**config.mk**
```make
export PLATFORM = ihp-sg13g2
export DESIGN_NAME = pwm_out
export DESIGN_NICKNAME = d
export VERILOG_FILES = /design/src/rtl/pwm_out.sv
export SDC_FILE = /design/constraint.sdc
export NUM_CORES = 1
export LEC_CHECK = 0
export BUFFER_PORTS_ARGS = -buffer_cell sg13g2_buf_2
export CAP_MARGIN = 20
export CORE_ASPECT_RATIO = 1.5
export CORE_MARGIN = 20
export CORE_UTILIZATION = 40
export CTS_CLUSTER_DIAMETER = 30
export DETAILED_ROUTE_END_ITERATION = 10
export PLACE_DENSITY_LB_ADDON = 0.08
export SLEW_MARGIN = 5
export SYNTH_ARGS = -nofsm -noshare
export SYNTH_HDL_FRONTEND = slang
export SYNTH_SLANG_ARGS = --single-unit
```
**constraint.sdc**
```tcl
create_clock -name sclk -period 2.2 [get_ports sclk]
set_input_delay 0.44 -clock sclk [delete_from_list [all_inputs] [get_ports sclk]]
set_output_delay 0.44 -clock sclk [all_outputs]
set_load 0.02 [all_outputs]
```
**src/rtl/pwm_out.sv**
```systemverilog
// -----------------------------------------------------------------------------
// pwm_out
//
// PWM generator fed by a signed integer controller word (pid_in). A free-running
// period counter (cnt) runs 0..PERIOD-1 while the block is active. The duty
// value is latched from pid_in only at period boundaries. The value is clamped
// to 0..PERIOD, and the clamp direction is reported on sat_lo/sat_hi.
// sample_tick fires in the last cycle of each period. It enables the upstream
// PID stage, so the PID register and the duty latch update on the same edge.
// Dropping run lets the current period finish before the block goes idle.
//
// Ports
//   sclk        in   sole clock, rising edge
//   rst         in   synchronous active-low reset
//   run         in   1 = operate, 0 = graceful stop at the end of the period
//   pid_in      in   [Width-1:0] signed controller word, integer
//   pwm         out  PWM drive (registered)
//   sample_tick out  one-cycle strobe in the last cycle of each active period
//   duty        out  [CntW-1:0] duty in effect, in sclk cycles
//   sat_hi      out  last latched pid_in was above PERIOD
//   sat_lo      out  last latched pid_in was negative
//   dbg_state   out  [1:0] FSM state: 0 = IDLE, 1 = RUN, 2 = DRAIN
//
// Handshake: none. run is a plain level, and sample_tick is a single-cycle
// strobe that the consumer takes on the edge that ends its high cycle.
// -----------------------------------------------------------------------------
module pwm_out #(
    parameter int Width  = 18,
    parameter int CntW   = 10,
    parameter int PERIOD = 1000
) (
    input  logic                    sclk,
    input  logic                    rst,
    input  logic                    run,
    input  logic signed [Width-1:0] pid_in,
    output logic                    pwm,
    output logic                    sample_tick,
    output logic [CntW-1:0]         duty,
    output logic                    sat_hi,
    output logic                    sat_lo,
    output logic [1:0]              dbg_state
);

    typedef enum logic [1:0] {
        S_IDLE  = 2'd0,
        S_RUN   = 2'd1,
        S_DRAIN = 2'd2
    } state_t;

    // PERIOD as a full-width signed value, so the clamp compare never
    // truncates pid_in first.
    localparam logic signed [Width-1:0] PERIOD_S = Width'(PERIOD);
    localparam logic [CntW-1:0]         PERIOD_C = CntW'(PERIOD);
    localparam logic [CntW-1:0]         LAST_C   = CntW'(PERIOD - 1);

    state_t          state_q, state_d;
    logic [CntW-1:0] cnt_q, cnt_d;
    logic [CntW-1:0] duty_q, duty_d;
    logic            sat_hi_q, sat_hi_d;
    logic            sat_lo_q, sat_lo_d;
    logic            pwm_q, pwm_d;
    logic            tick_q, tick_d;

    // Clamped view of pid_in, applied only when do_latch is set.
    logic [CntW-1:0] lat_duty;
    logic            lat_hi;
    logic            lat_lo;

    always_comb begin
        lat_duty = pid_in[CntW-1:0];
        lat_hi   = 1'b0;
        lat_lo   = 1'b0;
        if (pid_in < 0) begin
            lat_duty = '0;
            lat_lo   = 1'b1;
        end else if (pid_in > PERIOD_S) begin
            lat_duty = PERIOD_C;
            lat_hi   = 1'b1;
        end
    end

    logic            wrap;
    logic [CntW-1:0] cnt_inc;
    logic            do_latch;

    always_comb begin
        wrap     = (cnt_q == LAST_C);
        cnt_inc  = wrap ? '0 : cnt_q + 1'b1;
        do_latch = 1'b0;
        state_d  = state_q;
        cnt_d    = cnt_q;
        duty_d   = duty_q;
        sat_hi_d = sat_hi_q;
        sat_lo_d = sat_lo_q;

        case (state_q)
            S_IDLE: begin
                cnt_d = '0;
                if (run) begin
                    state_d  = S_RUN;
                    do_latch = 1'b1;
                end
            end
            S_RUN: begin
                cnt_d = cnt_inc;
                if (wrap) do_latch = 1'b1;
                if (!run) state_d = S_DRAIN;
            end
            S_DRAIN: begin
                cnt_d = cnt_inc;
                if (run) begin
                    // Re-raised run resumes without disturbing the period.
                    // A relatch happens only if this edge is also the wrap.
                    state_d = S_RUN;
                    if (wrap) do_latch = 1'b1;
                end else if (wrap) begin
                    state_d = S_IDLE;
                end
            end
            default: begin
                state_d = S_IDLE;
                cnt_d   = '0;
            end
        endcase

        if (do_latch) begin
            duty_d   = lat_duty;
            sat_hi_d = lat_hi;
            sat_lo_d = lat_lo;
        end

        // Outputs are computed from next-state values and then registered.
        // They therefore equal a decode of the current registers and have no
        // path from pid_in to the pins.
        pwm_d  = (state_d != S_IDLE) && (cnt_d < duty_d);
        tick_d = (state_d != S_IDLE) && (cnt_d == LAST_C);
    end

    always_ff @(posedge sclk) begin
        if (!rst) begin
            state_q  <= S_IDLE;
            cnt_q    <= '0;
            duty_q   <= '0;
            sat_hi_q <= 1'b0;
            sat_lo_q <= 1'b0;
            pwm_q    <= 1'b0;
            tick_q   <= 1'b0;
        end else begin
            state_q  <= state_d;
            cnt_q    <= cnt_d;
            duty_q   <= duty_d;
            sat_hi_q <= sat_hi_d;
            sat_lo_q <= sat_lo_d;
            pwm_q    <= pwm_d;
            tick_q   <= tick_d;
        end
    end

    assign pwm         = pwm_q;
    assign sample_tick = tick_q;
    assign duty        = duty_q;
    assign sat_hi      = sat_hi_q;
    assign sat_lo      = sat_lo_q;
    assign dbg_state   = state_q;

endmodule

```
=== After elaboration in Yosys (flattened, before gate mapping) ===
Cells that the tools add are included.

* Add/sub/neg operators: 1
* $lt $le $gt $ge: 3
* Equal/unequal tests: 4
* Muxes and demuxes: 17
* Reductions and logical operators: 5

{| class="wikitable"
|+ Operator list
! cell !! number
|-
| $mux W10 || 5
|-
| $eq A10 B10 Y1 const B || 2
|-
| $gt A18 B11 Y1 const B || 1
|-
| $lt A18 B1 Y1 const B || 1
|-
| $add A10 B1 Y10 const B || 1
|-
| $lt A10 B10 Y1 || 1
|-
| $mux W2 || 4
|-
| $mux W1 || 6
|-
| $pmux W2 S3 || 1
|-
| $pmux W1 S3 || 1
|-
| $eq A2 B1 Y1 const B || 1
|-
| $eq A2 B2 Y1 const B || 1
|-
| $logic_and A1 B1 Y1 || 2
|-
| $logic_not A2 Y1 || 1
|-
| $reduce_bool A2 Y1 || 1
|-
| $reduce_or A2 Y1 || 1
|}

* Register bits: 26
* Input port bits: 21
* Output and inout bits: 16

=== Depth between registers and ports, before layout ===
Gate-level depths: netlist of run 1.

* Word-level depth: 7
* Depth in mapped cells: 12

=== Least setup slack after synthesis of run 1 ===
Ideal clock, no wire load.

* Kind: input to register
* Start point: input port pid_in[14]
* End point: register pwm_q (netlist: pwm)
* Library setup time: 0.126 ns
* Arrival time: 1.553 ns
* Path slack: 0.521 ns
* Stages on the path: 9
* Cells stage by stage: nor4_1 nand2_1 nor3_1 nand3b_1 a221oi_1 nor2b_1 o21ai_1 a221oi_1 a21oi_1

* Word-level cells in the longest chain between the ends: 6
* Elaborated cells between the ends (all ways): 7
* Classes of those cells: 3 x order compare; 3 x mux; 1 x reduce/logical

{| class="wikitable"
|+ Ends and longest elaborated chain
! item !! RTL line !! RTL
|-
| from (decl) || 35 || <nowiki>input logic signed [Width-1:0] pid_in,</nowiki>
|-
| $gt A18 B11 Y1 || 76 || <nowiki>end else if (pid_in > PERIOD_S) begin</nowiki>
|-
| $mux W10 || 76 ||
|-
| $mux W10 (*) || 73 || <nowiki>if (pid_in < 0) begin</nowiki>
|-
| $mux W10 (*) || 126 || <nowiki>if (do_latch) begin</nowiki>
|-
| $lt A10 B10 Y1 (*) || 135 || <nowiki>pwm_d = (state_d != S_IDLE) && (cnt_d < duty_d);</nowiki>
|-
| $logic_and A1 B1 Y1 (*) || 135 ||
|-
| to (signal assigned) || 154 || <nowiki>pwm_q <= pwm_d;</nowiki>
|-
| to (decl) || 61 || <nowiki>logic pwm_q, pwm_d;</nowiki>
|}

Every way passes the cells marked *; elsewhere a longest branch is shown, timed or not.
A chain may end at the register's enable or synchronous reset.

=== Worst setup path after layout of run 1 ===
* Start point: register cnt_q[1]
* End point: register pwm_q (netlist: pwm)

* Word-level cells in the longest chain between the ends: 7
* Elaborated cells between the ends (all ways): 14
* Classes of those cells: 1 x add/sub; 1 x order compare; 1 x eq/ne; 9 x mux; 2 x reduce/logical

{| class="wikitable"
|+ Ends and longest elaborated chain
! item !! RTL line !! RTL
|-
| from (decl) || 57 || <nowiki>logic [CntW-1:0] cnt_q, cnt_d;</nowiki>
|-
| from (signal assigned) || 150 || <nowiki>cnt_q <= cnt_d;</nowiki>
|-
| parallel branches: the longest is 6 deep, another holds $add A10 B1 Y10 || - ||
|-
| $logic_and A1 B1 Y1 (*) || 135 ||
|}

Mark *: on every way between the ends.

==> flow_metrics.py, run 1 <==
metrics = {
    "sta": {
        "maxSlewHeadroom_pct": 87.5,
        "grt_setup_unrepaired": "false",
        "max_freq_mhz": 553,
        "skew_ps": 5.14,
        "finalCritPeriodShare_pct": 82.1,
        "hold_viol_final": 0,
        "fin_crit_ps": 1810,
        "setup_violations": 0,
        "worst_pin_slew_ps": 313,
        "tns_ps": 0,
        "drv_fanout": 0,
        "finalMaxSlewViolations": 0,
    },
    "global_route": {
        "grt.overflow.total": 0,
        "grt_pass1_vias": 1587,
        "grt_max_degree": 9,
        "antenna_found_initial": 0,
        "track_usage_pct": 5.51,
        "grt_pass1_wl_microns": 9850,
    },
    "worst_setup_path": {
        "critPathLaunch": "cnt_q[1]",
        "crit_end": "pwm",
        "crit-reg2reg-launch": "cnt_q[1]",
        "cp-start-kind": "flop",
        "r2r_cells": 11,
        "r2r_end": "pwm",
        "required_ps": 2280,
        "arrival_ps": 1880,
        "critical_path_class": "reg2reg",
        "cp_max_fo": 8,
        "reg2reg_setup_slack_ps": 390,
        "cp-end-kind": "flop",
    },
    "clock_network": {
        "cts.htree.levels": 2,
        "cts_setup_buffers": 0,
        "cts_tree": "done",
        "cts_resized": 0,
        "hold_buffers": 0,
        "cts.reportedPaths.clkPinSlew_ps": 50,
        "clk_latency_ps": 200,
        "cts-root-buf": "buf_4",
        "cts.sinks": 26,
        "clock_path_buffers": 2,
        "cts_inserted_buffers": 5,
    },
    "logic_synthesis": {
        "post_synth.cell_area_avg_sq_um": 15.0,
        "yosys.area.top_type": "dfrbpq_1",
        "synth_ff_type": "dfrbpq_1",
        "seq_area_frac_synth_pct": 42.1,
        "mappedNetlistArea_sq_mm": 0.00303,
        "synth.distinct_cells": 31,
        "yosysTopAreaCellShare_pct": 42.1,
        "synth_cells": 202,
        "synth.top_cells.by_area": "dfrbpq_1 (42%), nand2_1 (4.8%), a21oi_1 (4.5%), o21ai_1 (4.5%), nor2_1 (4.1%)",
        "yosysWarnings": 1,
        "ys_ff_latch": 26,
    },
    "route": {
        "drtPass1Iterations": 4,
        "drt-vias-per-instance": 5.67,
        "wl_microns": 6240,
        "drt_iter0_drc": 73,
        "metal4WireLength_microns": 114,
        "drt-metal2-wl_microns": 3630,
        "via_count": 1547,
        "ant_nets": 0,
        "wl_per_cell_microns": 22.8,
        "drc": 0,
        "wl_metal3_microns": 2490,
    },
    "layout": {
        "final_cells": 273,
        "fin_util_pct": 49.6,
        "fin_area_sq_mm": 0.00357,
        "n_antenna_cell": 0,
        "layout-drive-gt1-share_pct": 19.0,
        "area_growth_pct": 18.0,
        "finish.net_count": 294,
    },
    "power": {
        "irDropWorstVdd_v": 0.00166,
        "leakage_nw": 235,
        "total_power_mw": 0.954,
        "p_per_area_mw_per_mm2": 267,
    },
    "place": {
        "detailed_place_hpwl_microns": 5140,
        "place_inst": 266,
        "port_buffers": 36,
        "place_area_sq_mm": 0.00349,
        "gp_congestion": 0.568,
    },
    "flow_run": {
        "max_cap_viol_count": 0,
    },
    "floorplanning": {
        "boundaryPins": 37,
        "start_util_pct": 42.0,
        "core_sq_mm": 0.00720,
        "die_h_microns": 147,
        "fp.dieArea_sq_mm": 0.0163,
        "die_w_microns": 111,
        "n_tap_cell": 0,
        "rows": 27,
    },
    "worst_hold_path": {
        "hold_class": "reg2reg",
    },
    "run_status": {
        "outcome": "completed",
    },
}
cell usage in the layout, fill, tap and decap left out:
| cell type | synthesis | final |
|---|---|---|
| mux2_2 | 4 | 4 |
| nand2b_1 | 12 | 12 |
| nor4_2 | 1 | 1 |
| nand4_1 | 4 | 4 |
| dfrbpq_1 | 26 | 26 |
| and4_1 | 1 | 1 |
| nand2_1 | 20 | 20 |
| xnor2_1 | 7 | 7 |
| a21oi_1 | 15 | 15 |
| nor2b_1 | 6 | 6 |
| and3_1 | 1 | 1 |
| xor2_1 | 2 | 2 |
| nor2_1 | 17 | 17 |
| nand3_1 | 5 | 5 |
| a21oi_2 | 1 | 1 |
| or3_1 | 1 | 1 |
| buf_2 | 0 | 38 |
| and2_1 | 9 | 9 |
| buf_1 | 3 | 9 |
| a221oi_1 | 4 | 4 |
| or2_1 | 3 | 3 |
| o21ai_1 | 15 | 15 |
| nor4_1 | 6 | 6 |
| a21o_1 | 2 | 2 |
| or2_2 | 2 | 2 |
| or4_2 | 1 | 1 |
| nor3_1 | 12 | 12 |
| tiehi | 1 | 26 |
| buf_4 | 1 | 5 |
| nand3b_1 | 6 | 6 |
| inv_1 | 10 | 12 |
cells by family after synthesis:
kind of cell | count (synthesis) | synth area share, %
AOI/OAI and AO/OA | 37 | 12.2
xor gates and xnor gates | 9 | 4.32
buffers and inverters | 18 | 6.12
DFF | 26 | 42.1
muxes | 4 | 2.64
other | 1 | 0.240
and+or+nand+nor | 107 | 32.4
Yosys cell counts, types with 4 or more instances:
library cell and instances:
inv_1 10, nor4_1 6, nor3_1 12, nand3b_1 6, a221oi_1 4, and2_1 9, nor2b_1 6, o21ai_1 15
nand3_1 5, a21oi_1 15, nand2_1 20, mux2_2 4, xnor2_1 7, nand4_1 4, dfrbpq_1 26, nand2b_1 12
buf_8 4, nor2_1 17
per-stage QoR:
stage	hold WS, ps	setup WS, ps
after global placement	291	344
after detailed placement	290	320
final	299	393
after CTS	305	402
after global routing	327	260
after floorplan	328	521
sequential cells by signal, summed over array words and instances (netlist names):
name / cells
cnt_q: 10
duty: 10
sat_hi: 1
dbg_state: 2
pwm: 1
sample_tick: 1
sat_lo: 1
worst max-delay path: stages, from the launching register on:
cell      delay, ps
dfrbpq_1        260
nand3_1         190
buf_1           160
or4_2           270
nand2b_1        140
buf_1           150
nand2b_1        150
or2_1           120
nand3_1          70
nand4_1          60
a221oi_1         40
a21oi_1          80
worst min-delay path by stage:
stage                to     start  slack [ps]  depth (start not counted)
2_1_floorplan  cnt_q[0]  cnt_q[0]         330                          2
3_3_place_gp     sat_lo    sat_lo         290                          2
3_5_place_dp     sat_hi    sat_hi         290                          2
4_1_cts          sat_hi    sat_hi         310                          2
5_1_grt          sat_lo    sat_lo         330                          2
6_report         sat_hi    sat_hi         300                          2
layer usage:
| layer | global-route usage, % | part of all wire (%) | up-vias |
|---|---|---|---|
| Metal3 | 7.85 | 40 | 27 |
| Metal1 | - | - | 831 |
| Metal2 | 15.1 | 58 | 689 |
| Metal5 | 0 | 0 | - |
| Metal4 | 0 | 1.8 | 0 |
power by group:
| part | switching (mW) | total, mW | internal (mW) |
|---|---|---|---|
| Combinational | 0.0581 | 0.101 | 0.0432 |
| Clock | 0.107 | 0.194 | 0.0869 |
| Sequential | 0.00507 | 0.658 | 0.653 |
| Total | 0.170 | 0.954 | 0.783 |
layout make-up:
type	instances	area, sq um
multi-input cells	157	1560
clock inverters	2	10.9
clock buffers	5	72.6
tie cells	26	189
inverters	10	54.4
fillers	456	3630
repair buffers	47	410
flip-flops and latches	26	1270
(Power assumes the default switching activity.)
==> inputs of run 2 (changes only) <==
Clock period 2.2 ns to 1.5 ns, I/O delays scaled along.
==> run 2 against run 1 <==
The run now ends with negative setup slack unresolved. Highest routed layer unchanged. Register-to-register slack worse by 500 ps. Total power up 50%. Hold slack better by 5.3 ps. Fmax up 12%. Critical path depth up 1. First-iteration DRC count down 5.5%. Design area up 18%. Setup slack worse by 500 ps. Cell count up 23%. Clock-buffer cell count unchanged. Die area unchanged.
==> flow_metrics.py, run 2 (synthesized netlist as in run 1, its figures left out) <==
metrics = {
    "run_status": {
        "outcome": "finished, violations left",
        "failed_checks": "negative setup slack",
    },
    "clock_network": {
        "cts-root-buf": "buf_4",
        "cts.sinks": 26,
        "clock_path_buffers": 2,
        "cts.reportedPaths.clkPinSlew_ps": 50,
        "cts_tree": "done",
        "clk_latency_ps": 200,
        "cts.htree.levels": 2,
        "cts_inserted_buffers": 5,
    },
    "sta": {
        "max_freq_mhz": 622,
        "hold_viol_final": 0,
        "finalCritPeriodShare_pct": 107,
        "fin_crit_ps": 1610,
        "worst_pin_slew_ps": 353,
        "skew_ps": 3.86,
        "tns_ps": -108,
        "setup_violations": 1,
        "worst_slack_ps": -108,
        "grt_setup_unrepaired": "true",
        "maxSlewHeadroom_pct": 85.9,
        "drv_fanout": 0,
        "finalMaxSlewViolations": 0,
    },
    "global_route": {
        "grt_pass1_wl_microns": 10800,
        "antenna_found_initial": 0,
        "track_usage_pct": 5.97,
        "grt_max_degree": 9,
        "grt_pass1_vias": 1760,
        "grt.overflow.total": 0,
    },
    "power": {
        "comb_power_share_pct": 12.9,
        "total_power_mw": 1.43,
        "leakage_nw": 200,
        "switchingPower_mw": 0.257,
        "internal_power_mw": 1.18,
        "seq_power_share_pct": 67.3,
        "clkPwrFrac_pct": 19.8,
        "irDropWorstVdd_v": 0.00513,
        "p_sw_share_pct": 17.9,
        "p_per_area_mw_per_mm2": 341,
    },
    "route": {
        "drt-vias-per-instance": 5.13,
        "ant_nets": 0,
        "via_count": 1728,
        "drc": 0,
        "wl_microns": 6800,
        "drtPass1Iterations": 4,
        "wl_per_cell_microns": 20.2,
        "drt_iter0_drc": 69,
    },
    "worst_setup_path": {
        "critical_path_class": "reg2reg",
        "required_ps": 1580,
        "cp_max_fo": 6,
        "cp-end-kind": "flop",
        "arrival_ps": 1690,
        "cp-start-kind": "flop",
    },
    "place": {
        "detailed_place_hpwl_microns": 5560,
        "gp_congestion": 0.569,
        "port_buffers": 36,
    },
    "layout": {
        "n_antenna_cell": 0,
        "final_common_cell": "buf_1",
        "finish.net_count": 358,
        "most-common-layout-cells": "buf_1 (61), buf_2 (46), tiehi (26)",
        "area_growth_pct": 38.8,
        "layout-drive-gt1-share_pct": 24.3,
    },
    "worst_hold_path": {
        "hold_class": "reg2reg",
    },
    "floorplanning": {
        "die_w_microns": 111,
        "rows": 27,
        "start_util_pct": 42.0,
        "n_tap_cell": 0,
        "core_sq_mm": 0.00720,
        "die_h_microns": 147,
        "fp.dieArea_sq_mm": 0.0163,
        "boundaryPins": 37,
    },
    "flow_run": {
        "max_cap_viol_count": 0,
    },
}
## run 2: timing repair
| item | in CTS | in global routing |
|---|---|---|
| hold buffers | 0 | 0 |
| pin swaps | 8 | 15 |
| setup buffers | 7 | 5 |
| resized for setup | 12 | 10 |
| endpoints found under the setup margin | 1 | 3 |
## run 2: stage by stage
stage | util (%) | worst slack, ps | std cells | instance area (sq um) | hold slack [ps]
floorplan | - | 2.58 | 227 | 3220 | 328
global placement | 54.8 | -109 | 322 | 3950 | 288
detailed placement | 54.8 | -140 | 322 | 3950 | 292
CTS | 57.3 | -92.1 | 335 | 4130 | 305
global route | 58.3 | -203 | 337 | 4200 | 314
finish | 58.3 | -108 | 337 | 4200 | 305
## run 2: worst max-delay path, stage by stage, from the launching register on
cell	delay [ps]
dfrbpq_2	210
buf_1	90
nand2_2	70
nor4_2	160
a221oi_1	160
buf_8	120
a221oi_1	150
buf_2	130
o21ai_1	80
a21oi_1	110
a21oi_2	50
o21ai_1	90
a21oi_1	80
## run 2: routing by layer
layer | wire (microns) | vias to the layer above | track usage (%) | part of all wire (%)
Metal5 | 0 | - | 0 | 0
Metal3 | 2540 | 18 | 8.36 | 37
Metal4 | 82 | 0 | 0 | 1.2
Metal1 | - | 963 | - | -
Metal2 | 4180 | 747 | 16.6 | 61
## run 2: final timing paths
| kind | startpoint | end | slack [ps] | cells past startpoint |
|---|---|---|---|---|
| worst max-delay path | cnt_q[6] | pwm | -110 | 12 |
| worst min-delay path | sat_hi | sat_hi | 300 | 2 |
| worst max register to register | cnt_q[6] | pwm | -110 | 12 |
| worst min register to register | sat_hi | sat_hi | 300 | 2 |
## run 2: cell type report
| class | count | area (sq um) |
|---|---|---|
| Clock buffer | 5 | 72.6 |
| Multi-Input combinational cell | 157 | 1640 |
| Clock inverter | 2 | 10.9 |
| Inverter | 10 | 54.4 |
| Tie cell | 26 | 189 |
| Timing Repair Buffer | 111 | 954 |
| Fill cell | 442 | 3000 |
| Sequential cell | 26 | 1280 |
## run 2: power by group through the flow
stage	sequential [mW]	clock (mW)	combinational, mW
CTS	0.964	0.293	0.181
global placement	0.978	0	0.173
floorplan	0.988	0	0.0962
detailed placement	0.978	0	0.174
finish	0.965	0.285	0.184
global route	0.965	0.321	0.204
